File: src/rtl/alu_input_sequencer.sv
// alu_input_sequencer: debounces a raw push-button and steps the ALU operand
// entry sequence A -> B -> opcode -> result. Each accepted press puts the
// switch value on a shared data bus and pulses the load strobe of the
// register that owns the current step.
//
// Ports:
//   clk       system clock, all state changes on posedge
//   rst       synchronous reset, active-high
//   btn       raw asynchronous button, 1 = pressed
//   sw        switch value captured on a press
//   d_out     data bus to the A/B/OP register D inputs
//   load_a    one-cycle load strobe, operand A register
//   load_b    one-cycle load strobe, operand B register
//   load_op   one-cycle load strobe, opcode register
//   load_res  one-cycle load strobe, result register (cycle after load_op)
//   phase     current step code: 0=GET_A 1=GET_B 2=GET_OP 3=SHOW
module alu_input_sequencer #(
    parameter int unsigned N          = 4,
    parameter int unsigned DEB_CYCLES = 4
) (
    input  logic         clk,
    input  logic         rst,
    input  logic         btn,
    input  logic [N-1:0] sw,
    output logic [N-1:0] d_out,
    output logic         load_a,
    output logic         load_b,
    output logic         load_op,
    output logic         load_res,
    output logic [1:0]   phase
);

    localparam int unsigned CW = (DEB_CYCLES > 1) ? $clog2(DEB_CYCLES) : 1;
    localparam logic [CW-1:0] CNT_LAST = CW'(DEB_CYCLES - 1);

    typedef enum logic [1:0] {
        GET_A  = 2'd0,
        GET_B  = 2'd1,
        GET_OP = 2'd2,
        SHOW   = 2'd3
    } state_t;

    state_t        state;
    logic          sync1;
    logic          bsync;
    logic          level;
    logic          level_q;
    logic          press;
    logic [CW-1:0] cnt;

    // Two-flop synchroniser, debounce counter and rising-edge press pulse.
    always_ff @(posedge clk) begin
        if (rst) begin
            sync1   <= 1'b0;
            bsync   <= 1'b0;
            level   <= 1'b0;
            level_q <= 1'b0;
            press   <= 1'b0;
            cnt     <= '0;
        end else begin
            sync1   <= btn;
            bsync   <= sync1;
            level_q <= level;
            press   <= level & ~level_q;
            if (bsync != level) begin
                // Accept the new level only after it has differed for DEB_CYCLES samples.
                if (cnt == CNT_LAST) begin
                    level <= bsync;
                    cnt   <= '0;
                end else begin
                    cnt <= cnt + CW'(1);
                end
            end else begin
                cnt <= '0;
            end
        end
    end

    // Step FSM with registered bus and strobes.
    always_ff @(posedge clk) begin
        if (rst) begin
            state    <= GET_A;
            d_out    <= '0;
            load_a   <= 1'b0;
            load_b   <= 1'b0;
            load_op  <= 1'b0;
            load_res <= 1'b0;
        end else begin
            load_a   <= 1'b0;
            load_b   <= 1'b0;
            load_op  <= 1'b0;
            // Result capture trails the opcode load so the ALU sees the new opcode first.
            load_res <= load_op;
            if (press) begin
                d_out <= sw;
                case (state)
                    GET_A: begin
                        load_a <= 1'b1;
                        state  <= GET_B;
                    end
                    GET_B: begin
                        load_b <= 1'b1;
                        state  <= GET_OP;
                    end
                    GET_OP: begin
                        load_op <= 1'b1;
                        state   <= SHOW;
                    end
                    SHOW: begin
                        // A new operation starts directly with a fresh A.
                        load_a <= 1'b1;
                        state  <= GET_B;
                    end
                endcase
            end
        end
    end

    assign phase = state;

endmodule

File: config.mk
export PLATFORM = asap7
export DESIGN_NAME = alu_input_sequencer
export DESIGN_NICKNAME = d
export VERILOG_FILES = /design/src/rtl/alu_input_sequencer.sv
export SDC_FILE = /design/constraint.sdc
export NUM_CORES = 1
export LEC_CHECK = 0
export BUFFER_PORTS_ARGS = -buffer_cell BUFx2_ASAP7_75t_R
export CAP_MARGIN = 20
export CORE_MARGIN = 1
export CORE_UTILIZATION = 40
export CORNER = BC
export DETAILED_ROUTE_END_ITERATION = 8
export HOLD_SLACK_MARGIN = 15.0
export PLACE_DENSITY = 0.68
export SLEW_MARGIN = 20
export SYNTH_ARGS = -nofsm -noshare
export SYNTH_HDL_FRONTEND = slang
export SYNTH_SLANG_ARGS = --single-unit
File: constraint.sdc
# times in ps, capacitances in fF
create_clock -name clk -period 380 [get_ports clk]
set_clock_uncertainty 20 [all_clocks]
set_input_delay 76 -clock clk [delete_from_list [all_inputs] [get_ports clk]]
set_output_delay 76 -clock clk [all_outputs]
set_load 1 [all_outputs]
==> flow_metrics.env, run 1 <==
export IMPL_hp_class="reg2reg"
export IMPL_dp_slack_ps=205
export IMPL_grt_pass1_wl_um=198
export IMPL_track_usage_pct=3.66
export IMPL_wl_um=111
export IMPL_ios=17
export IMPL_nets=88
export IMPL_arrival_ps=117
export IMPL_overflow=0
export IMPL_cts_hold_buf=1
export IMPL_crit_buf_inv=2
export IMPL_finalSetupViolCount=0
export IMPL_p_leak_nw=6.42
export IMPL_finalSetupTns_ps=0
export IMPL_cp_cell_sequence="INVx2 -> BUFx2"
export IMPL_path_delay_family="flip-flops"
export IMPL_final_common_cell="BUFx2"
export IMPL_fin_ws_ps=167
export IMPL_finalCritPeriodShare_pct=56.0
export IMPL_syn_area_per_cell_um2=0.148
export IMPL_relSlewSlack_pct=71.9
export IMPL_clkSlewWorstSetupHoldPaths_ps=20
export IMPL_ys_seq_elements=17
export IMPL_wl_per_cell_um=0.974
export IMPL_rsz0062_at_grt="false"
export IMPL_layout_drive_gt1_share_pct=46.3
export IMPL_numCtsBuffers=3
export IMPL_ys_types=18
export IMPL_grt_max_degree=14
export IMPL_crit_slowest_cell="DFFHQNx1"
export IMPL_synth_cells=62
export IMPL_cp_end_kind="output port"
export IMPL_peakVddDrop_mv=3.54
export IMPL_drtAntennaViolNets=0
export IMPL_ys_warn_count=1
export IMPL_drc=0
export IMPL_first_global_vias=495
export IMPL_initial_utilization_pct=42.1
export IMPL_fillerInstances=106
export IMPL_cts_max_level=1
export IMPL_cp_start_kind="register"
export IMPL_dieArea_um2=46.1
export IMPL_critPathRequiredTime_ps=284
export IMPL_chipWidth_um=6.79
export IMPL_status="finished, final reports clean"
export IMPL_critPathKind="reg2out"
export IMPL_yosys_area_top_type_share_pct=54.0
export IMPL_num_vias=502
export IMPL_yosysTopAreaCell="DFFHQNx1"
export IMPL_hold_viol=0
export IMPL_clockBufferDepth=2
export IMPL_ys_seq_area_share_pct=54.0
export IMPL_gp_congestion=0.484
export IMPL_maxCapViolations=0
export IMPL_clock_sinks=17
export IMPL_tightest_slew_ps=90.0
export IMPL_layout_common_cells="21 x BUFx2, 17 x DFFHQNx1, 9 x INVx1"
export IMPL_syn_nets=69
export IMPL_area_delta_synth_final_pct=22.7
export IMPL_synth_top_cells_by_area="DFFHQNx1 54%, OA211x2 6.3%, AND3x1 4.8%"
export IMPL_core_area_um2=21.8
export IMPL_cts_tree="built"
export IMPL_critPathMaxStageDelay_ps=58
export IMPL_num_rows=17
export IMPL_drt_initial_drc_count=4
export IMPL_synth_area_um2=9.19
export IMPL_first_pass_iters=2
export IMPL_fin_crit_ps=213
export IMPL_cts_setup_buffers=0
export IMPL_cp_max_fo=7
export IMPL_cts_root_buf="BUFx2"
export IMPL_slew_violations=0
export IMPL_n_antenna_cell=0
export IMPL_die_h_um=6.79
export IMPL_cts_resized=0
export IMPL_port_buffers=16
export IMPL_max_clock_freq_mhz=4700
export IMPL_clkLatencyLatePin_ps=32
export IMPL_via_per_inst=4.40
export IMPL_dp_hpwl_um=89.1
export IMPL_power_density_mw_per_mm2=9420
-- cells by family after synthesis --
family,count (synthesis),synth area share [%]
AO/OA/AOI/OAI,8,10.6
XOR/XNOR,3,5.24
buffers and inverters,14,10.5
flip-flops,17,54.0
AND/OR/NAND/NOR,20,19.7
-- power by group --
| group | switching, mW | internal, mW |
|---|---|---|
| Combinational | 0.00177 | 0.00202 |
| Clock | 0.0205 | 0.0141 |
| Sequential | 0.000349 | 0.0674 |
-- worst paths after layout --
path / startpoint / endpoint / slack, ps / cells after the start
setup / recovery: phase[0] / phase[0] / 167 / 2
setup reg to reg: press / phase[0] / 231 / 2
hold / removal: level_q / press / 17 / 1
hold reg to reg: level_q / press / 17 / 1
-- area by class of cell --
cell class                 instances  area (um^2)  area share (%)
sequential                        17         4.96            44.0
multi-input combinational         31         3.27            29.0
timing repair buffer              17         1.24            11.0
tap                               34        0.991            8.80
inverter                          11        0.525            4.66
clock buffer                       4        0.292            2.59
-- routing by layer --
metal	routed length (um)	track usage, %	share of wire [%]	vias up
M5	8	2.73	7.2	2
M2	40	6.67	36	239
M7	0	0	0	-
M1	-	-	-	227
M3	47	5.96	42	24
M4	13	3.05	12	10
M6	0	0	0	0
-- worst register-to-register path, stage delays in order, from the launching register on --
cell      delay, ps
DFFHQNx1         76
OR2x2            30
OA211x2          18
-- metrics by stage --
stage	instances	util [%]	hold WS [ps]	power [mW]	area (um^2)
3_5_place_dp	109	50.0	13.6	0.0741	10.9
5_1_grt	114	51.7	18.9	0.109	11.3
2_1_floorplan	62	-	12.6	0.0730	9.19
4_1_cts	114	51.7	17.3	0.107	11.3
3_3_place_gp	109	50.0	13.2	0.0740	10.9
6_report	114	51.7	16.9	0.106	11.3
-- synth_stat cells (all sizes together) --
master,instances
AND3,5
OR3,1
BUF,3
OA211,5
OAI21,1
OR2,1
XNOR2,1
NAND2,5
AOI211,1
OA21,1
AND2,3
NOR2,5
DFFHQN,17
XOR2,2
INV,11
-- registers in the layout (all words and copies together) (netlist names) --
name	flops
bsync	1
cnt	2
d_out	4
level	1
level_q	1
load_a	1
load_b	1
load_op	1
load_res	1
phase	2
press	1
sync1	1
Note: power is estimated with default switching activity, not from simulation.
==> inputs of run 2 (changes only) <==
--- a/config.mk
+++ b/config.mk
@@ -12,7 +12,7 @@
 export CORNER = BC
 export DETAILED_ROUTE_END_ITERATION = 8
 export HOLD_SLACK_MARGIN = 15.0
-export PLACE_DENSITY = 0.68
+export PLACE_DENSITY = 0.7
 export SLEW_MARGIN = 20
 export SYNTH_ARGS = -nofsm -noshare
 export SYNTH_HDL_FRONTEND = slang
==> constraint.sdc (replaced) <==
# times in ps, capacitances in fF
create_clock -name clk -period 186 [get_ports clk]
set_clock_uncertainty 20 [all_clocks]
set_input_delay 37.2 -clock clk [delete_from_list [all_inputs] [get_ports clk]]
set_output_delay 37.2 -clock clk [all_outputs]
set_load 1 [all_outputs]
==> run 2 against run 1 <==
Hold slack better by 0.096 ps. Wire length increased by 11%. Sequential cell count unchanged. Core utilization grew 5.1 points. Non-clock buffer count is 13 higher. Global-route usage grew 0.35 points. Largest power group unchanged. Sequential share of layout area down 4.0 points. Critical path depth did not move.
==> flow_metrics.env, run 2 (synthesis gave the netlist of run 1 again) <==
export IMPL_hp_class="reg2reg"
export IMPL_critPathKind="reg2out"
export IMPL_drc=0
export IMPL_clkLatencyLatePin_ps=33
export IMPL_finalSetupViolCount=0
export IMPL_fin_ws_ps=10.1
export IMPL_initial_utilization_pct=42.1
export IMPL_wl_per_cell_um=0.969
export IMPL_cp_end_kind="output port"
export IMPL_first_pass_iters=2
export IMPL_cp_cell_sequence="INVx1 -> BUFx2"
export IMPL_p_leak_nw=7.28
export IMPL_cts_tree="built"
export IMPL_dieArea_um2=46.1
export IMPL_finalSetupTns_ps=0
export IMPL_wl_um=123
export IMPL_p_int_mw=0.204
export IMPL_clkSlewWorstSetupHoldPaths_ps=23
export IMPL_arrival_ps=119
export IMPL_maxCapViolations=0
export IMPL_gp_congestion=0.489
export IMPL_peakVddDrop_mv=6.73
export IMPL_pwr_share_comb_pct=5.2
export IMPL_drt_initial_drc_count=6
export IMPL_n_antenna_cell=0
export IMPL_dp_slack_ps=49.2
export IMPL_tightest_slew_ps=51.6
export IMPL_grt_pass1_wl_um=220
export IMPL_status="finished, final reports clean"
export IMPL_clock_sinks=17
export IMPL_layout_drive_gt1_share_pct=53.8
export IMPL_hold_viol=0
export IMPL_grtUsagem3_pct=6.98
export IMPL_crit_buf_inv=2
export IMPL_clockBufferDepth=2
export IMPL_cts_root_buf="BUFx2"
export IMPL_finalCritPeriodShare_pct=94.6
export IMPL_critPathMaxStageDelay_ps=53
export IMPL_crit_slowest_cell="DFFHQNx1"
export IMPL_slew_violations=0
export IMPL_largest_reg_flops=4
export IMPL_grt_max_degree=14
export IMPL_netSwitchingFraction_pct=19.8
export IMPL_num_vias=579
export IMPL_rsz0062_at_grt="false"
export IMPL_seqPwrFrac_pct=54.4
export IMPL_first_global_vias=567
export IMPL_top_register="d_out"
export IMPL_grt_busiest_layer="M2"
export IMPL_max_clock_freq_mhz=5690
export IMPL_cts_max_level=1
export IMPL_overflow=0
export IMPL_critPathRequiredTime_ps=129
export IMPL_fin_crit_ps=176
export IMPL_fillerInstances=113
export IMPL_dp_hpwl_um=89.1
export IMPL_chipWidth_um=6.79
export IMPL_port_buffers=16
export IMPL_track_usage_pct=4.01
export IMPL_final_common_cell="BUFx2"
export IMPL_power_density_mw_per_mm2=20500
export IMPL_num_rows=17
export IMPL_numCtsBuffers=3
export IMPL_cp_max_fo=5
export IMPL_drtAntennaViolNets=0
export IMPL_path_delay_family="flip-flops"
export IMPL_rrSetupSlack_ps=58
export IMPL_area_delta_synth_final_pct=34.9
export IMPL_cp_start_kind="register"
export IMPL_clock_power_share_pct=40.3
export IMPL_core_area_um2=21.8
export IMPL_layout_common_cells="32 x BUFx2, 17 x DFFHQNx1, 9 x INVx1"
export IMPL_cts_resized=0
export IMPL_p_sw_mw=0.0502
export IMPL_ios=17
export IMPL_m4_usage_pct=2.67
export IMPL_use_m2_pct=7.81
export IMPL_relSlewSlack_pct=83.9
export IMPL_nets=101
export IMPL_die_h_um=6.79
export IMPL_via_per_inst=4.56
[run 2: changes by cell type in the layout (fill, tap and decap cells not counted), sizes merged]
cell  previous run  this run
BUF             21        34
[run 2: power groups by stage]
stage | clock network [mW] | logic [mW] | registers [mW]
after floorplan | 0 | 0.00521 | 0.144
after global placement | 0 | 0.00727 | 0.144
after detailed placement | 0 | 0.00727 | 0.144
after CTS | 0.104 | 0.0132 | 0.138
after global routing | 0.106 | 0.0138 | 0.138
final | 0.103 | 0.0133 | 0.138
[run 2: final timing paths]
path             from  endpoint  cells past startpoint
min reg2reg   load_op  load_res                      1
max          phase[1]  phase[1]                      2
max reg2reg     press  phase[0]                      3
min           load_op  load_res                      1
[run 2: layer usage]
layer	vias up	share of wire, %	wire (um)
M3	21	43	53
M2	296	40	49
M1	253	-	-
M6	0	0	0
M4	9	9.8	12
M7	-	0	0
M5	0	5.7	7
[run 2: cell type report]
| type | instances | area, um^2 | share of cell area [%] |
|---|---|---|---|
| flip-flops and latches | 17 | 4.96 | 40.0 |
| multi-input cells | 31 | 3.27 | 26.4 |
| repair buffers | 30 | 2.20 | 17.8 |
| well taps | 34 | 0.991 | 8.00 |
| inverters | 11 | 0.525 | 4.24 |
| clock buffers | 4 | 0.452 | 3.65 |
[run 2: metrics by stage]
| step | std cells | cell area [um^2] | total power, mW | hold slack, ps | util [%] |
|---|---|---|---|---|---|
| 5_1_grt | 127 | 12.4 | 0.259 | 16.8 | 56.8 |
| 3_5_place_dp | 110 | 11.0 | 0.151 | 13.6 | 50.4 |
| 4_1_cts | 127 | 12.4 | 0.255 | 17.3 | 56.8 |
| 2_1_floorplan | 62 | 9.19 | 0.149 | 12.6 | - |
| 3_3_place_gp | 110 | 11.0 | 0.151 | 13.0 | 50.4 |
| 6_report | 127 | 12.4 | 0.254 | 17.0 | 56.8 |
[run 2: what timing repair did]
item,4_1_cts,5_1_grt
hold buffers,13,0
endpoints found under the hold margin,16,0
setup buffers,0,0
==> inputs of run 3 (changes only) <==
--- a/config.mk
+++ b/config.mk
@@ -11,6 +11,7 @@
 export CORE_UTILIZATION = 40
 export CORNER = BC
 export DETAILED_ROUTE_END_ITERATION = 8
+export GPL_TIMING_DRIVEN = 0
 export HOLD_SLACK_MARGIN = 15.0
 export PLACE_DENSITY = 0.7
 export SLEW_MARGIN = 20
==> run 3 against run 2 <==
Sequential power is essentially flat. Largest cell class unchanged. Critical path depth is the same. Sequential share of layout area shrank 0.60 points. Count of clock-buffer cells in the layout is the same. First-iteration DRC count shrank 100%. Register-to-register slack lost 2 ps. Global-route usage shrank 0.17 points.
==> flow_metrics.env, run 3 (synthesis gave the netlist of run 1 again) <==
export IMPL_hp_class="reg2reg"
export IMPL_power_density_mw_per_mm2=17800
export IMPL_maxCapViolations=0
export IMPL_cp_start_kind="register"
export IMPL_dpl_instance_area_um2=11.3
export IMPL_grt_max_degree=11
export IMPL_clock_sinks=17
export IMPL_tightest_slew_ps=37.7
export IMPL_ios=17
export IMPL_track_usage_pct=3.84
export IMPL_finalSetupViolCount=0
export IMPL_grt_pass1_wl_um=216
export IMPL_dp_hpwl_um=92.6
export IMPL_startpoint="phase[1]"
export IMPL_drc=0
export IMPL_cts_max_level=1
export IMPL_top_register="d_out"
export IMPL_m3_length_um=55
export IMPL_drtAntennaViolNets=0
export IMPL_n_antenna_cell=0
export IMPL_first_global_vias=574
export IMPL_max_clock_freq_mhz=5720
export IMPL_arrival_ps=118
export IMPL_relSlewSlack_pct=88.2
export IMPL_fillerInstances=122
export IMPL_chipWidth_um=6.79
export IMPL_first_pass_iters=1
export IMPL_drt_initial_drc_count=0
export IMPL_die_h_um=6.79
export IMPL_via_per_inst=4.72
export IMPL_clockBufferDepth=2
export IMPL_multi_input_area_um2=3.27
export IMPL_clkLatencyLatePin_ps=32
export IMPL_cts_root_buf="BUFx2"
export IMPL_cts_resized=0
export IMPL_layout_common_cells="33 x BUFx2, 17 x DFFHQNx1, 9 x INVx1"
export IMPL_core_area_um2=21.8
export IMPL_final_common_cell="BUFx2"
export IMPL_area_delta_synth_final_pct=37.0
export IMPL_finalSetupTns_ps=0
export IMPL_cp_max_fo=5
export IMPL_num_vias=609
export IMPL_hold_start="load_op"
export IMPL_layout_drive_gt1_share_pct=54.7
export IMPL_wl_m2_um=51
export IMPL_fin_crit_ps=175
export IMPL_finalCritPeriodShare_pct=94.0
export IMPL_power_total_mw=0.224
export IMPL_p_leak_nw=7.70
export IMPL_hold_viol=0
export IMPL_wl_um=127
export IMPL_port_buffers=15
export IMPL_numCtsBuffers=3
export IMPL_slew_violations=0
export IMPL_peakVddDrop_mv=5.23
export IMPL_critPathRequiredTime_ps=129
export IMPL_seqCellArea_um2=4.96
export IMPL_final_area_um2=12.6
export IMPL_cts_tree="built"
export IMPL_timing_rr_start="press"
export IMPL_dieArea_um2=46.1
export IMPL_status="finished, final reports clean"
export IMPL_initial_utilization_pct=42.1
export IMPL_rsz0062_at_grt="false"
export IMPL_overflow=0
export IMPL_critPathKind="reg2out"
export IMPL_gp_congestion=0.496
export IMPL_cp_end_kind="output port"
export IMPL_largest_reg_flops=4
export IMPL_nets=103
export IMPL_wl_per_cell_um=0.984
export IMPL_num_rows=17
export IMPL_clkSlewWorstSetupHoldPaths_ps=22
export IMPL_wl_m4_um=14
run 3: cell types whose count changed in the layout (fill, tap and decap cells not counted):
| cell | previous run | this run |
|---|---|---|
| BUFx6f | 0 | 3 |
| BUFx2 | 32 | 33 |
| BUFx3 | 1 | 0 |
| BUFx12 | 1 | 0 |
run 3: final timing paths:
check	to	slack, ps	cells past startpoint
min reg2reg	load_res	17	1
max reg2reg	d_out[2]	57	3
max	phase[1]	11	2
min	load_res	17	1
run 3: where the power goes:
part	internal, mW	total, mW	switching (mW)
registers	0.138	0.138	0.000718
clock network	0.0288	0.0714	0.0427
logic	0.00928	0.0145	0.00522
run 3: area by class of cell:
class / count / area share, %
clock buffers: 4 / 2.32
flip-flops and latches: 17 / 39.4
repair buffers: 29 / 16.8
well taps: 34 / 7.88
multi-input cells: 31 / 26.0
plain buffers: 3 / 3.48
inverters: 11 / 4.17
run 3: what timing repair did:
item | in CTS | in global routing
hold buffers | 14 | 0
setup buffers | 0 | 0
endpoints found under the hold margin | 16 | 0
setup endpoints to repair | 0 | 0
run 3: worst max-delay path, stage by stage (launching register included):
cell and delay, ps:
DFFHQNx1 53, INVx1 15, BUFx2 17
run 3: routing by layer:
| layer | vias to the layer above | track usage (%) | part of all wire (%) |
|---|---|---|---|
| M1 | 257 | - | - |
| M2 | 322 | 7.22 | 40 |
| M3 | 21 | 6.98 | 43 |
| M4 | 9 | 2.67 | 11 |
| M5 | 0 | 2.24 | 4.7 |
| M6 | 0 | 0 | 0 |
| M7 | - | 0 | 0 |
run 3: stage by stage:
step	instances	utilization [%]	setup slack [ps]	hold WS (ps)
final	129	57.7	11.2	16.7
after global routing	129	57.7	6.67	17.3
after CTS	129	57.7	11.2	16.9
after detailed placement	111	51.7	49.5	13.3
after global placement	111	51.7	50.4	12.8
after floorplan	62	-	58.3	12.6
